--- src/rtl/itcm_rsp_pkg.sv ---
// itcm_rsp_pkg: shared bus widths, ITCM defaults and the response payload type
// used by the instruction-fetch responder and its response FIFO.
package itcm_rsp_pkg;

  localparam int unsigned MYRISCV_ADDRBUS    = 32;
  localparam int unsigned MYRISCV_DATABUS    = 32;
  localparam logic [31:0] MYRISCV_ITCM_BASE  = 32'h8000_0000;
  localparam int unsigned MYRISCV_ITCM_DEPTH = 16384;

  // One fetch response as carried on ifu_rsp_* and stored in the FIFO.
  typedef struct packed {
    logic                       err;
    logic [MYRISCV_DATABUS-1:0] data;
  } itcm_rsp_t;

  localparam itcm_rsp_t RSP_NONE = '{err: 1'b0, data: '0};

  // Byte offset of a fetch from the ITCM base; wraps for addresses below base.
  function automatic logic [MYRISCV_ADDRBUS-1:0] itcm_offset(
    input logic [MYRISCV_ADDRBUS-1:0] addr,
    input logic [MYRISCV_ADDRBUS-1:0] base
  );
    return addr - base;
  endfunction

endpackage

--- src/rtl/itcm_rsp_fifo.sv ---
// itcm_rsp_fifo: 2-entry in-order response FIFO with occupancy count.
// Ports:
//   clk          - clock
//   rst_ni       - synchronous active-low reset (pointers and count)
//   push_i       - write push_data_i at the tail
//   push_data_i  - response to store
//   pop_i        - drop the head entry
//   head_o       - current head entry (valid when cnt_o != 0)
//   cnt_o        - number of stored entries, 0..2
module itcm_rsp_fifo
  import itcm_rsp_pkg::*;
(
  input  logic      clk,
  input  logic      rst_ni,
  input  logic      push_i,
  input  itcm_rsp_t push_data_i,
  input  logic      pop_i,
  output itcm_rsp_t head_o,
  output logic [1:0] cnt_o
);

  itcm_rsp_t  mem_q [2];
  logic       wr_ptr_q, wr_ptr_d;
  logic       rd_ptr_q, rd_ptr_d;
  logic [1:0] cnt_q, cnt_d;
  logic       do_push, do_pop;

  // Guard against push-when-full / pop-when-empty.
  assign do_push = push_i && (cnt_q != 2'd2);
  assign do_pop  = pop_i  && (cnt_q != 2'd0);

  // Next-state for pointers and count.
  always_comb begin
    wr_ptr_d = wr_ptr_q;
    rd_ptr_d = rd_ptr_q;
    cnt_d    = cnt_q;
    if (do_push) wr_ptr_d = ~wr_ptr_q;
    if (do_pop)  rd_ptr_d = ~rd_ptr_q;
    case ({do_push, do_pop})
      2'b10:   cnt_d = cnt_q + 2'd1;
      2'b01:   cnt_d = cnt_q - 2'd1;
      default: cnt_d = cnt_q;
    endcase
  end

  always_ff @(posedge clk) begin
    if (!rst_ni) begin
      wr_ptr_q <= 1'b0;
      rd_ptr_q <= 1'b0;
      cnt_q    <= 2'd0;
    end else begin
      wr_ptr_q <= wr_ptr_d;
      rd_ptr_q <= rd_ptr_d;
      cnt_q    <= cnt_d;
    end
  end

  // Storage needs no reset; entries are only read when counted.
  always_ff @(posedge clk) begin
    if (do_push) mem_q[wr_ptr_q] <= push_data_i;
  end

  assign head_o = mem_q[rd_ptr_q];
  assign cnt_o  = cnt_q;

endmodule

--- src/rtl/itcm_rsp.sv ---
// itcm_rsp: instruction-fetch responder at the memory end of the IFU fetch bus.
// Decodes fetch addresses, reads a 1-cycle-latency SRAM for good fetches and
// returns in-order {data, err} responses with full backpressure.
// Ports:
//   clk, rst         - clock; synchronous active-low reset
//   ifu_req_vld/rdy  - fetch request handshake
//   ifu_req_addr     - byte address of the fetch
//   ifu_rsp_vld/rdy  - response handshake
//   ifu_rsp_data/err - instruction word (0 on error) and bus error flag
//   sram_cs/addr     - SRAM read enable and word index
//   sram_rdata       - SRAM read data, valid the cycle after sram_cs
module itcm_rsp
  import itcm_rsp_pkg::*;
#(
  parameter logic [31:0] BASE_ADDR   = MYRISCV_ITCM_BASE,
  parameter int unsigned DEPTH_WORDS = MYRISCV_ITCM_DEPTH,
  parameter int unsigned IDX_W       = 14
) (
  input  logic                       clk,
  input  logic                       rst,
  input  logic                       ifu_req_vld,
  output logic                       ifu_req_rdy,
  input  logic [MYRISCV_ADDRBUS-1:0] ifu_req_addr,
  output logic                       ifu_rsp_vld,
  input  logic                       ifu_rsp_rdy,
  output logic [MYRISCV_DATABUS-1:0] ifu_rsp_data,
  output logic                       ifu_rsp_err,
  output logic                       sram_cs,
  output logic [IDX_W-1:0]           sram_addr,
  input  logic [31:0]                sram_rdata
);

  logic [MYRISCV_ADDRBUS-1:0] offset;
  logic       mis, oor, bad, acc, credit_ok;
  logic       if_vld_q, if_err_q;
  logic [1:0] fifo_cnt;
  logic       fifo_empty, fifo_push, fifo_pop;
  itcm_rsp_t  fifo_head, src, rsp_sel;

  // Address decode: misaligned or outside the window never touches the SRAM.
  assign offset = itcm_offset(ifu_req_addr, BASE_ADDR);
  assign mis    = |ifu_req_addr[1:0];
  assign oor    = {1'b0, offset} >= (33'(DEPTH_WORDS) << 2);
  assign bad    = mis | oor;

  // Credit from registered state: an inflight word always has a FIFO slot.
  assign credit_ok   = (3'(fifo_cnt) + 3'(if_vld_q)) < 3'd2;
  assign ifu_req_rdy = rst & credit_ok;
  assign acc         = ifu_req_vld & ifu_req_rdy;

  assign sram_cs   = acc & ~bad;
  assign sram_addr = offset[IDX_W+1:2];

  // Inflight stage tracks the fetch whose SRAM read is in progress.
  always_ff @(posedge clk) begin
    if (!rst) begin
      if_vld_q <= 1'b0;
      if_err_q <= 1'b0;
    end else begin
      if_vld_q <= acc;
      if_err_q <= bad;
    end
  end

  // Response source for the inflight fetch.
  always_comb begin
    src      = RSP_NONE;
    src.err  = if_err_q;
    src.data = if_err_q ? '0 : sram_rdata;
  end

  // Bypass when the FIFO is empty and the IFU takes the word; else enqueue.
  assign fifo_empty = (fifo_cnt == 2'd0);
  assign fifo_push  = if_vld_q & ~(fifo_empty & ifu_rsp_rdy);
  assign fifo_pop   = ~fifo_empty & ifu_rsp_rdy;

  itcm_rsp_fifo u_fifo (
    .clk         (clk),
    .rst_ni      (rst),
    .push_i      (fifo_push),
    .push_data_i (src),
    .pop_i       (fifo_pop),
    .head_o      (fifo_head),
    .cnt_o       (fifo_cnt)
  );

  assign rsp_sel      = fifo_empty ? src : fifo_head;
  assign ifu_rsp_vld  = rst & (~fifo_empty | if_vld_q);
  assign ifu_rsp_data = ifu_rsp_vld ? rsp_sel.data : '0;
  assign ifu_rsp_err  = ifu_rsp_vld & rsp_sel.err;

endmodule

--- config.mk ---
export PLATFORM = asap7
export DESIGN_NAME = itcm_rsp
export DESIGN_NICKNAME = d
export VERILOG_FILES = /design/src/rtl/itcm_rsp_pkg.sv /design/src/rtl/itcm_rsp_fifo.sv /design/src/rtl/itcm_rsp.sv
export SDC_FILE = /design/constraint.sdc
export NUM_CORES = 1
export LEC_CHECK = 0
export BUFFER_PORTS_ARGS = -buffer_cell BUFx2_ASAP7_75t_R
export CORE_ASPECT_RATIO = 0.9
export CORE_MARGIN = 3
export CORE_UTILIZATION = 29
export CORNER = BC
export CTS_CLUSTER_SIZE = 30
export DETAILED_ROUTE_END_ITERATION = 12
export PLACE_DENSITY = 0.48
export SETUP_SLACK_MARGIN = 40.0
export SLEW_MARGIN = 20
export SYNTH_ARGS = -nofsm -noshare
export SYNTH_HDL_FRONTEND = slang
export SYNTH_SLANG_ARGS = --single-unit
--- constraint.sdc ---
# times in ps, capacitances in fF
create_clock -name clk -period 230 [get_ports clk]
set_input_delay 46 -clock clk [delete_from_list [all_inputs] [get_ports clk]]
set_output_delay 46 -clock clk [all_outputs]
set_load 5 [all_outputs]
# Word level (Yosys, flattened, before mapping)
# Memories as Yosys holds them, arrays and structs flattened. A register that Yosys moved wholly into a read port is not among the register bits.
# Cells that the tools add are included.
[classes]
muxes = 8
n_eq_ne = 3
n_addsub = 4
magnitude_cmp = 2
n_reduce_logical = 6
bitwise_logic = 15
[ops]
columns = ["operator", "n"]
rows = [
  ["$mux W32", 2],
  ["$mux W33", 1],
  ["$ge A32 B17 Y1 const B", 1],
  ["$sub A32 B32 Y32 const B", 1],
  ["$and A1 B1 Y1", 8],
  ["$not A1 Y1", 5],
  ["$mux W1", 4],
  ["$pmux W2 S2", 1],
  ["$reduce_bool A2 Y1", 2],
  ["$add A2 B1 Y3", 1],
  ["$lt A3 B2 Y1 const B", 1],
  ["$add A2 B1 Y2 const B", 1],
  ["$eq A2 B1 Y1 const B", 1],
  ["$eq A2 B2 Y1 const B", 1],
  ["$logic_and A1 B1 Y1", 2],
  ["$logic_not A2 Y1", 1],
  ["$ne A2 B2 Y1 const B", 1],
  ["$or A1 B1 Y1", 2],
  ["$reduce_or A2 Y1", 1],
  ["$sub A2 B1 Y2 const B", 1],
]
[word_totals]
input_bits = 68
n_memories = 1
mem_bits_rw = 66
elab_cells = 44
register_bits = 6
out_inout_bits = 50
[mem_list]
columns = ["name", "depth", "width", "rd", "rd_clocked_by_memory_dff", "wr", "line_no", "source"]
rows = [
  ["u_fifo.mem_q", 2, 33, 1, 1, 1, "itcm_rsp_fifo.sv:22", "itcm_rsp_t mem_q [2];"],
]

# Depth between registers and ports, before layout
# Gate-level depths: netlist (run 1).
[depth]
word_depth = 7
mapped_depth = 6
mapped_depth_nobuf = 4

# Modules after synthesis
# A second synthesis (run 1) with hierarchy kept.
[hier_totals]
hier_cells = 530
area_unflattened_um2 = 60.653
[modules_own_cells]
columns = ["mod", "n_inst", "area_each_um2", "seq_area_each_um2", "cells_each"]
rows = [
  ["itcm_rsp_fifo", 1, 44.834, 20.704, 349],
  ["itcm_rsp", 1, 15.819, 0.583, 181],
]

# Worst setup path before layout (run 1)
# Ideal clock, no wire load.
[synth_timing]
path_type = "in2out"
start = "in ifu_req_addr[24]"
end = "out sram_cs"
slack_ps = 25.8
required_time_ps = 184.0
arrival_ps = 158.2
stages = 4
path_buffers = 0
cell_sequence = "OR4x1 -> OR5x1 -> OR5x1 -> NOR2x1"
[synth_via]
elab_chain_len = 5
[synth_rtl]
columns = ["element", "line_no", "source"]
rows = [
  ["start, declared", "itcm_rsp.sv:23", "input logic [MYRISCV_ADDRBUS-1:0] ifu_req_addr,"],
  ["$sub A32 B32 Y32", "itcm_rsp_pkg.sv:23", "return addr - base;"],
  ["$ge A32 B17 Y1", "itcm_rsp.sv:43", "assign oor = {1'b0, offset} >= (33'(DEPTH_WORDS) << 2);"],
  ["$or A1 B1 Y1", "itcm_rsp.sv:44", "assign bad = mis | oor;"],
  ["$not A1 Y1", "itcm_rsp.sv:51", "assign sram_cs = acc & ~bad;"],
  ["$and A1 B1 Y1", "itcm_rsp.sv:51", ""],
  ["end, declared", "itcm_rsp.sv:28", "output logic sram_cs,"],
]
# No other way between the ends.

# Final worst setup path (run 1)
[layout_timing]
start = "reg if_err_q"
end = "out ifu_rsp_data[22]"
[layout_via]
elab_chain_len = 3
[layout_rtl]
columns = ["element", "line_no", "source"]
rows = [
  ["start, declared", "itcm_rsp.sv:35", "logic if_vld_q, if_err_q;"],
  ["start signal, assigned", "itcm_rsp.sv:58", "if_err_q <= 1'b0;"],
  ["start signal, assigned", "itcm_rsp.sv:61", "if_err_q <= bad;"],
  ["$mux W32", "itcm_rsp.sv:69", "src.data = if_err_q ? '0 : sram_rdata;"],
  ["$mux W33", "itcm_rsp.sv:87", "assign rsp_sel = fifo_empty ? src : fifo_head;"],
  ["$mux W32", "itcm_rsp.sv:89", "assign ifu_rsp_data = ifu_rsp_vld ? rsp_sel.data : '0;"],
  ["end, declared", "itcm_rsp.sv:26", "output logic [MYRISCV_DATABUS-1:0] ifu_rsp_data,"],
]
# No other way between the ends.

==> metrics, run 1 <==
outcome=finished with violations; violated checks=setup timing; sequential share of the synthesized area=34.26%; pre-CTS setup slack=13.20 ps; # DRC=0; H-Tree Depth=3; commonest non-fill, non-tap cell in the layout=DFFHQNx1; port buffer count=89; DR vias=4,776; setup TNS=-681.4 ps; worst-path fanout max=19; CP Class=flop to output pin; Die Y=19.89 um; Final Cycle Share=111.1%; P per Cell Area=17,450 nW/um^2; GR peak layer=M2; Die Wd=21.43 um; grt total ovfl=0; largest net degree at the start of global routing=72; initial DRC count=81; layout cell share with drive strength beyond 1=41.96%; average wire per standard cell=2.447 um; Peak Freq=3.914 GHz; worst setup margin=-25.51 ps; worst hold path class=input pin to flop; HPWL after DPL=1.148 mm; Rows=50; placed instance count=656; Ys Warns=1; Clock Sinks=73; CTS tree=done; num ports=118; #FFs+latches synth=73; post-layout minimum cycle time=255.5 ps; vias in the first global route=4,559; Cell Area, Placed=68.61 sq um; diode count=0; maximum clock insertion buffer count=2; Slew HR=64.22%; Root Driver=BUFx4; GPL Wtd Cong=0.5176; M2 GRT Util=9.839%; synthesized area per cell=0.1223 sq um; non-filler instance count after layout=691; final hold violations=0; post-synthesis net count=576; Max IR drop VDD=4103 uV; Synth Instances=508; final-report setup violation count=34; TritonCTS buffer count=9; fillcell total=1,049; first-pass GRT wire length=2.527 mm; CP endpoint kind=output pin; unique cell type count in the Yosys netlist=20; Initial Util=29.90%; power after layout=1.340 mW; footprint of the multi-input gates=34.35 sq um; most frequent cells in the layout=70 x DFFHQNx1, 69 x OR4x1, 66 x OAI21x1, 54 x NAND2x1, 54 x BUFx2; Area Growth Syn to Fin=23.66%; Core Region=207.8 sq um; Leakage Power=54.15 nW; First-pass DRT Iterations=4; Mapped Area=62.13 sq um; Final Max Slew Viols=0; Worst-Margin Slew=114.5 ps; final wirelength=1.691 mm; gr usage total=4.732%; crit path DAT=210 ps; max-cap viol count=0; Hold Worst Slack=13.83 ps; Detail Route Antenna Nets=0; RSZ-0062 raised after global routing=yes; Vias/cell=6.912; crit start category=flop; Die ar.=426.1 sq um; GR Util M4=3.319%; fin area=76.82 sq um; M3 Use GR=8.699%; register area=21.33 sq um; Post-Route Skew=2.914 ps; Worst-path clk slew=18 ps; later-pin clock latency in the skew report=48 ps; Final #Nets=654; final core occ=36.98%; data required time of the critical path=184 ps
## cell usage after synthesis (all sizes together)
master / n / share of area (%)
AO21: 1 / 0.14
AOI21: 1 / 0.19
OA211: 35 / 6.6
OR4: 69 / 11
OAI21: 66 / 12
BUF: 65 / 8.9
OR5: 2 / 0.38
DFFHQN: 73 / 34
INV: 42 / 3.0
AND3: 2 / 0.28
OA21: 41 / 6.7
OR3: 3 / 0.42
AND2: 5 / 0.70
NOR2: 33 / 4.6
NOR3: 2 / 0.52
NAND2: 68 / 9.6
## layer usage
metal | wire length, um | share of wire (%) | vias up
M7 | 0 | 0 | -
M3 | 752 | 44 | 208
M4 | 200 | 12 | 74
M6 | 9 | 0.53 | 0
M5 | 66 | 3.9 | 8
M2 | 662 | 39 | 2580
M1 | - | - | 1906
## power breakdown
| group | internal [mW] | leakage (nW) | switching, mW |
|---|---|---|---|
| clock network | 0.194 | 1.66 | 0.189 |
| registers | 0.602 | 11.9 | 0.0614 |
| logic | 0.141 | 40.6 | 0.153 |
| total | 0.937 | 54.2 | 0.403 |
## critical path, stage by stage, from the launching register on
cell      delay, ps
DFFHQNx1         40
BUFx5            26
NAND2x2          27
NOR2x1           10
OA21x2           20
BUFx6f           14
## registers in the layout, indices dropped and copies added (netlist names), named ones only
register and count:
if_err_q 1, if_vld_q 1, u_fifo.cnt_o 2, u_fifo.mem_q 66, u_fifo.rd_ptr_q 1, u_fifo.wr_ptr_q 1
## repair_timing
action,CTS,global route
hold buffers,0,0
gates resized for setup,114,37
gates cloned,6,3
setup endpoints to repair,103,88
pin swaps,16,22
setup buffers,9,1
## cell families after synthesis
logic type / Yosys count / synth area share [%]
buffers and inverters: 107 / 11.85
AOI/OAI and AO/OA: 144 / 26.03
DFF: 73 / 34.26
and+or+nand+nor: 184 / 27.86
## final cells by class
| cell class | count | area share, % |
|---|---|---|
| sequential | 73 | 27.77 |
| timing repair buffer | 132 | 18.71 |
| multi-input combinational | 328 | 44.71 |
| clock buffer | 12 | 2.107 |
| inverter | 42 | 2.410 |
| tap | 100 | 3.796 |
| clock inverter | 4 | 0.4935 |
## worst paths after layout
check	start	to	slack, ps	depth (start not counted)
worst max-delay path	if_err_q	ifu_rsp_data[22]	-26	5
worst min-delay path	ifu_req_vld	if_vld_q	14	3
worst max register to register	u_fifo.cnt_o[1]	u_fifo.mem_q[0][14]	49	6
worst min register to register	u_fifo.mem_q[1][18]	u_fifo.mem_q[1][18]	35	1
Power figures use the tool's default switching activity.
==> inputs of run 2 (changes only) <==
--- a/config.mk
+++ b/config.mk
@@ -12,7 +12,7 @@
 export CORNER = BC
 export CTS_CLUSTER_SIZE = 30
 export DETAILED_ROUTE_END_ITERATION = 12
-export PLACE_DENSITY = 0.48
+export PLACE_DENSITY = 0.61
 export SETUP_SLACK_MARGIN = 40.0
 export SLEW_MARGIN = 20
 export SYNTH_ARGS = -nofsm -noshare
==> constraint.sdc (replaced) <==
# times in ps, capacitances in fF
create_clock -name clk -period 250 [get_ports clk]
set_input_delay 50 -clock clk [delete_from_list [all_inputs] [get_ports clk]]
set_output_delay 50 -clock clk [all_outputs]
set_load 5 [all_outputs]
==> run 2 against run 1 <==
Critical endpoint is now ifu_rsp_err. Via count is 1.5% higher. Clock-buffer cell count is 3 higher. Non-clock buffer count stayed put. Combinational power is 9.5% lower. Sequential power is 7.4% lower. Cell count is 0.14% lower. Largest power group unchanged. Global-route usage is 0.24 points lower. Design area is 0.63% lower. Register-to-register slack better by 9 ps. The run still ends with setup timing unresolved.
==> metrics, run 2 (same netlist as run 1, synthesis figures left out) <==
outcome=finished with violations (unchanged); violated checks=setup timing (unchanged); CTS tree=done (unchanged); first-pass GRT wire length=2.403 mm (was 2.527 mm); Rows=50 (unchanged); Die ar.=426.1 sq um (unchanged); most frequent cells in the layout=69 x OR4x1, 69 x DFFHQNx1, 66 x OAI21x1, 64 x NAND2x1, 56 x BUFx2 (was 70 x DFFHQNx1, 69 x OR4x1, 66 x OAI21x1, 54 x NAND2x1, 54 x BUFx2); H-Tree Depth=3 (unchanged); Post-Route Skew=2.593 ps (was 2.914 ps); crit start category=flop (unchanged); layout cell share with drive strength beyond 1=40.17% (was 41.96%); Clock Sinks=73 (unchanged); final wirelength=1.652 mm (was 1.691 mm); most frequent CP cell=BUFx6f; power after layout=1.246 mW (was 1.340 mW); Final Cycle Share=101.3%; worst setup margin=-3.168 ps (was -25.51 ps); average wire per standard cell=2.394 um (was 2.447 um); Max IR drop VDD=3966 uV (was 4103 uV); max FFs per register=66 (unchanged); Die Y=19.89 um (unchanged); hold depth=3 (unchanged); initial DRC count=131 (was 81); Hold Crit Start=ifu_req_vld (unchanged); Final #Nets=654 (unchanged); grt total ovfl=0 (unchanged); num ports=118 (unchanged); CP endpoint kind=output pin (unchanged); M4 wire len=236 um (was 200 um); switching part of the total power=27.75% (was 30.08%); GPL Wtd Cong=0.5219 (was 0.5176); TritonCTS buffer count=9 (unchanged); Initial Util=29.90% (unchanged); worst hold path class=input pin to flop (unchanged); crit path DAT=203 ps (was 210 ps); FF-to-FF Start=u_fifo.cnt_o[1] (unchanged); RSZ-0062 raised after global routing=yes (unchanged); Reg power frac=49.3% (was 49.5%); Peak Freq=3.950 GHz; hold path endpoint=if_vld_q (unchanged); final core occ=36.74% (was 36.98%); end of the worst register-to-register path=u_fifo.mem_q[0][26] (was u_fifo.mem_q[0][14]); max-cap viol count=0 (unchanged); final-report setup violation count=17 (was 34); HPWL after DPL=1.163 mm (was 1.148 mm); Cell Area, Placed=68.61 sq um (unchanged); fin area=76.34 sq um (was 76.82 sq um); maximum clock insertion buffer count=2 (unchanged); internal power=0.9005 mW (was 0.9373 mW); data required time of the critical path=200 ps (was 184 ps); Leakage Power=53.71 nW (was 54.15 nW); Hold Worst Slack=19.74 ps (was 13.83 ps); Slew HR=77.00% (was 64.22%); footprint of the multi-input gates=33.71 sq um (was 34.35 sq um); Root Driver=BUFx4 (unchanged); worst-path fanout max=8 (was 19); Die Wd=21.43 um (unchanged); Core Region=207.8 sq um (unchanged); Gate power share=21.3% (was 22.0%); Area Growth Syn to Fin=22.88% (was 23.66%); fillcell total=1,004 (was 1,049); WP buf/inv=3 (was 2); DRT M2 WL=626 um (was 662 um); P per Cell Area=16,330 nW/um^2 (was 17,450 nW/um^2); Most flops, register=u_fifo.mem_q (unchanged); port buffer count=89 (unchanged); max incr delay on CP=43 ps (was 40 ps); Detail Route Antenna Nets=0 (unchanged); gr usage total=4.497% (was 4.732%); cell chain of the critical path=BUFx6f, BUFx6f, NAND2x1, OA211x2, AO21x1, AND2x2, BUFx6f (was BUFx5, NAND2x2, NOR2x1, OA21x2, BUFx6f); Worst-path clk slew=17 ps (was 18 ps); placed instance count=656 (unchanged); later-pin clock latency in the skew report=46 ps (was 48 ps); register area=21.35 sq um (was 21.33 sq um); # DRC=0 (unchanged); R2R Setup Slk=58 ps (was 49 ps); diode count=0 (unchanged); Final Max Slew Viols=0 (unchanged); Psw=0.3458 mW (was 0.4032 mW); CP Class=flop to output pin (unchanged); Worst-Margin Slew=73.61 ps (was 114.5 ps); final hold violations=0 (unchanged); post-layout minimum cycle time=253.2 ps; largest net degree at the start of global routing=37 (was 72); number of cells on the worst reg-to-reg path=6 (unchanged); non-filler instance count after layout=690 (was 691); CP delay by family, top=buffers and inverters (unchanged); clock power share=29.4% (was 28.5%); vias in the first global route=4,586 (was 4,559); critical-path cell with the highest stage delay=DFFHQNx2 (was DFFHQNx1); First-pass DRT Iterations=4 (unchanged); M3 wire length=706 um (was 752 um); DR vias=4,846 (was 4,776); Vias/cell=7.023 (was 6.912)
run 2: changes by cell type in the layout (fill, tap and decap cells not counted), moves of 2 or more:
| cell | before | now |
|---|---|---|
| NAND2x1 | 54 | 64 |
| NAND2x2 | 14 | 4 |
| BUFx3 | 20 | 24 |
| INVx5 | 3 | 0 |
| BUFx2 | 54 | 56 |
| BUFx4f | 5 | 3 |
| BUFx6f | 48 | 46 |
| BUFx8 | 0 | 2 |
run 2: per-stage QoR:
step | worst slack, ps | TNS [ps]
floorplan | 43.65 | 0
global placement | 21.06 | 0
detailed placement | 21.28 | 0
CTS | -4.508 | -12.37
global route | -11.07 | -240.8
finish | -3.168 | -23.71
run 2: layout make-up:
class                           count  share of cell area, %
Clock buffer                       15                  2.788
Inverter                           42                  2.426
Multi-Input combinational cell    328                  44.16
Sequential cell                    73                  27.96
Tap cell                          100                  3.820
Timing Repair Buffer              132                  18.85
run 2: tightest hold or removal path: stages:
cell     delay, ps
BUFx2           11
NAND2x1          9
INVx1            6
run 2: repair_timing:
action,in CTS,in global routing
resized for setup,96,35
setup buffers,10,2
hold endpoints to repair,0,0
hold buffers,0,0
cloned,4,3
pin swaps,10,13
setup endpoints to repair,36,36
run 2: metal layers:
layer / up-vias / track usage [%] / share of wire, %
M1: 1905 / - / -
M2: 2590 / 9.308 / 38
M3: 273 / 8.040 / 43
M4: 68 / 3.101 / 14
M5: 10 / 1.637 / 4.9
M6: 0 / 0.07095 / 0.061
M7: - / 0 / 0
run 2: worst max-delay path by stage:
stage,cells past startpoint,from,endpoint
after floorplan,4,ifu_req_addr[24],sram_cs
after global placement,6,ifu_req_addr[24],sram_cs
after detailed placement,6,ifu_req_addr[24],sram_cs
after CTS,7,flop,ifu_rsp_err
after global routing,7,flop,ifu_rsp_err
final,7,flop,ifu_rsp_err
run 2: power groups by stage:
stage	clock (mW)	sequential, mW	combinational, mW
6_report	0.366	0.615	0.266
3_5_place_dp	0	0.630	0.238
2_1_floorplan	0	0.623	0.211
5_1_grt	0.383	0.618	0.279
4_1_cts	0.371	0.615	0.259
3_3_place_gp	0	0.629	0.234
==> inputs of run 3 (changes only) <==
--- a/config.mk
+++ b/config.mk
@@ -17,4 +17,6 @@
 export SLEW_MARGIN = 20
 export SYNTH_ARGS = -nofsm -noshare
 export SYNTH_HDL_FRONTEND = slang
+export SYNTH_HIERARCHICAL = 1
+export SYNTH_MINIMUM_KEEP_SIZE = 0
 export SYNTH_SLANG_ARGS = --single-unit
==> run 3 against run 2 <==
The flow still finishes with violations (setup timing). Register-to-register slack worse by 28 ps. Design area rose by 2.7%. Sequential share of layout area shrank 0.78 points. Cell count up 4.9%. Combinational power grew 100%. Global-route usage down 0.20 points. Core utilization rose by 2.3 points. Largest power group unchanged.
==> metrics, run 3 <==
most frequent CP cell=BUFx6f (unchanged); R2R Setup Slk=31 ps (was 58 ps); num ports=118 (unchanged); Reg power frac=45.6% (was 49.3%); non-filler instance count after layout=724 (was 690); Cell Area, Placed=68.32 sq um (was 68.61 sq um); Mapped Area=60.65 sq um (was 62.13 sq um); final-report setup violation count=34 (was 17); grt total ovfl=0 (unchanged); Post-Route Skew=2.754 ps (was 2.593 ps); Die Y=19.72 um (was 19.89 um); critical-path cell with the highest stage delay=DFFHQNx2 (unchanged); max FFs per register=66 (unchanged); initial DRC count=108 (was 131); max-cap viol count=0 (unchanged); fin area=78.41 sq um (was 76.34 sq um); Root Driver=BUFx4 (unchanged); Yosys top cell by area=DFFHQNx1 (unchanged); Psw=0.4591 mW (was 0.3458 mW); Detail Route Antenna Nets=0 (unchanged); TritonCTS buffer count=9 (unchanged); Max IR drop VDD=4832 uV (was 3966 uV); cts hold-fix bufs=0 (unchanged); commonest non-fill, non-tap cell in the layout=AO21x1; compound-cell area share of the yosys netlist=22.31% (was 26.03%); most common cell in the synthesized netlist=AND2x2 (was DFFHQNx1); post-synthesis net count=598 (was 576); post-synthesis xor/xnor area fraction=0.2644% (was 0%); Gate power share=32.8% (was 21.3%); outcome=finished with violations (unchanged); internal power=1.173 mW (was 0.9005 mW); FF-to-FF Start=u_fifo/cnt_o[0] (was u_fifo.cnt_o[1]); Commonest cells post-synth=106 x AND2x2, 81 x AO21x1, 73 x DFFHQNx1 (was 73 x DFFHQNx1, 69 x OR4x1, 68 x NAND2x1); Synth Instances=530 (was 508); maximum clock insertion buffer count=2 (unchanged); Die Wd=21.24 um (was 21.43 um); Final Cycle Share=103.8% (was 101.3%); sequential share of the synthesized area=35.10% (was 34.26%); Synth area leaders=DFFHQNx1 35%, AND2x2 15%, AO21x1 12% (was DFFHQNx1 34%, OAI21x1 12%, OR4x1 11%); HPWL after DPL=1.060 mm (was 1.163 mm); Worst-path clk slew=17 ps (about the same); Slew HR=79.98% (was 77.00%); Die ar.=418.9 sq um (was 426.1 sq um); Clock Sinks=73 (unchanged); fillcell total=984 (was 1,004); crit start category=flop (unchanged); clock power share=21.6% (was 29.4%); Core Region=200.8 sq um (was 207.8 sq um); synthesized area per cell=0.1144 sq um (was 0.1223 sq um); area fraction of the dominant cell type after synthesis=35.10% (was 34.26%); final hold violations=0 (unchanged); average wire per standard cell=2.160 um (was 2.394 um); vias in the first global route=4,327 (was 4,586); post-layout minimum cycle time=259.6 ps (was 253.2 ps); most frequent cells in the layout=81 x AO21x1, 74 x AND2x2, 71 x DFFHQNx1, 57 x BUFx2, 56 x NOR2x1 (was 69 x OR4x1, 69 x DFFHQNx1, 66 x OAI21x1, 64 x NAND2x1, 56 x BUFx2); Top FF cell, synth=DFFHQNx1 (unchanged); CP endpoint kind=output pin (unchanged); hold path endpoint=u_fifo/wr_ptr_q (was if_vld_q); Hold Worst Slack=24.65 ps (was 19.74 ps); ys async rst share=0% (unchanged); diode count=0 (unchanged); Hold Crit Start=rst (was ifu_req_vld); number of cells on the worst reg-to-reg path=9 (was 6); #FFs+latches synth=73 (unchanged); Final Max Slew Viols=0 (unchanged); Rows=49 (was 50); CTS tree=done (unchanged); Area Growth Syn to Fin=29.28% (was 22.88%); layout cell share with drive strength beyond 1=53.19% (was 40.17%); port buffer count=89 (unchanged); final wirelength=1.564 mm (was 1.652 mm); gr usage total=4.294% (was 4.497%); hold depth=2 (was 3); CP Class=flop to output pin (unchanged); Most flops, register=u_fifo/mem_q (was u_fifo.mem_q); pre-CTS setup slack=13.99 ps (was 21.28 ps); unique cell type count in the Yosys netlist=25 (was 20); violated checks=setup timing (unchanged); data required time of the critical path=200 ps (about the same); DR vias=4,466 (was 4,846); H-Tree Depth=3 (unchanged); later-pin clock latency in the skew report=47 ps (was 46 ps); end of the worst register-to-register path=u_fifo/mem_q[0][24] (was u_fifo.mem_q[0][26]); setup TNS=-228.7 ps (was -23.71 ps); Initial Util=30.21% (was 29.90%); Final #Nets=689 (was 654); switching part of the total power=28.12% (was 27.75%); # DRC=0 (unchanged); simple logic cell fraction of the synthesized area=31.87% (was 27.86%); Vias/cell=6.169 (was 7.023); GPL Wtd Cong=0.5429 (was 0.5219); First-pass DRT Iterations=4 (unchanged); Adder-Cell Fraction of Synth Area=0% (unchanged); first-pass GRT wire length=2.291 mm (was 2.403 mm); P per Cell Area=20,820 nW/um^2 (was 16,330 nW/um^2); Peak Freq=3.852 GHz (was 3.950 GHz); Worst-Margin Slew=64.05 ps (was 73.61 ps); worst setup margin=-9.580 ps (was -3.168 ps); largest net degree at the start of global routing=35 (was 37); worst hold path class=input pin to flop (unchanged); worst-path fanout max=32 (was 8); cell chain of the critical path=BUFx6f, NAND2x1, OA21x2, AO21x1, AND2x4, BUFx6f (was BUFx6f, BUFx6f, NAND2x1, OA211x2, AO21x1, AND2x2, BUFx6f); crit path DAT=210 ps (was 203 ps); largest family of logic cells by synthesized area=simple AND/OR/NAND/NOR gates (unchanged); placed instance count=684 (was 656); RSZ-0062 raised after global routing=yes (unchanged); Ys Warns=33 (was 1); max incr delay on CP=47 ps (was 43 ps); Leakage Power=58.25 nW (was 53.71 nW)
[run 3: area by class of cell]
cell class	instances	area, sq um	area share (%)
Inverter	45	2.027	2.585
Sequential cell	73	21.32	27.18
Tap cell	98	2.858	3.644
Multi-Input combinational cell	364	35.91	45.80
Timing Repair Buffer	128	14.26	18.19
Clock buffer	16	2.041	2.603
[run 3: cell families after synthesis]
logic type,after synthesis
DFF,73
buffers and inverters,94
AOI/OAI and AO/OA,143
and+or+nand+nor,219
xor gates and xnor gates,1
[run 3: worst max-delay path: cells and delay by family (launching register included)]
family          cells  cell delay [ps]
compound gates      2               33
buf+inv             2               34
simple gates        2               30
flops               1               47
[run 3: power groups by stage]
stage,Sequential (mW),Combinational (mW),Clock [mW]
2_1_floorplan,0.747,0.441,0
3_3_place_gp,0.752,0.473,0
3_5_place_dp,0.754,0.480,0
4_1_cts,0.738,0.516,0.358
5_1_grt,0.752,0.561,0.371
6_report,0.745,0.535,0.353
[run 3: worst max path at each step]
stage / endpoint / slack [ps] / start
detailed placement: ifu_rsp_data[8] / 14 / u_fifo/cnt_o[0]
floorplan: ifu_rsp_data[11] / 37 / u_fifo/cnt_o[1]
finish: ifu_rsp_data[30] / -10 / flop
CTS: ifu_rsp_data[31] / -11 / u_fifo/cnt_o[1]
global placement: ifu_rsp_data[25] / 16 / u_fifo/cnt_o[0]
global route: ifu_rsp_data[19] / -16 / u_fifo/cnt_o[0]
[run 3: metal layers]
layer	wire, um	vias to the layer above	track usage (%)	part of all wire [%]
M1	-	1850	-	-
M2	614	2311	8.692	39
M3	635	224	7.287	41
M4	215	77	3.276	14
M5	98	4	2.006	6.3
M6	0	0	0.01430	0
M7	0	-	0	0
[run 3: through the flow]
| step | utilization [%] | power (mW) |
|---|---|---|
| 6_report | 39.06 | 1.632 |
| 4_1_cts | 37.67 | 1.612 |
| 5_1_grt | 39.06 | 1.684 |
| 2_1_floorplan | - | 1.189 |
| 3_3_place_gp | 34.03 | 1.224 |
| 3_5_place_dp | 34.03 | 1.234 |
[run 3: what timing repair did]
item                                    CTS  global route
setup buffers                            11             4
cloned                                    4             5
pin swaps                                14            19
endpoints found under the setup margin   95            67
resized for setup                       141            36
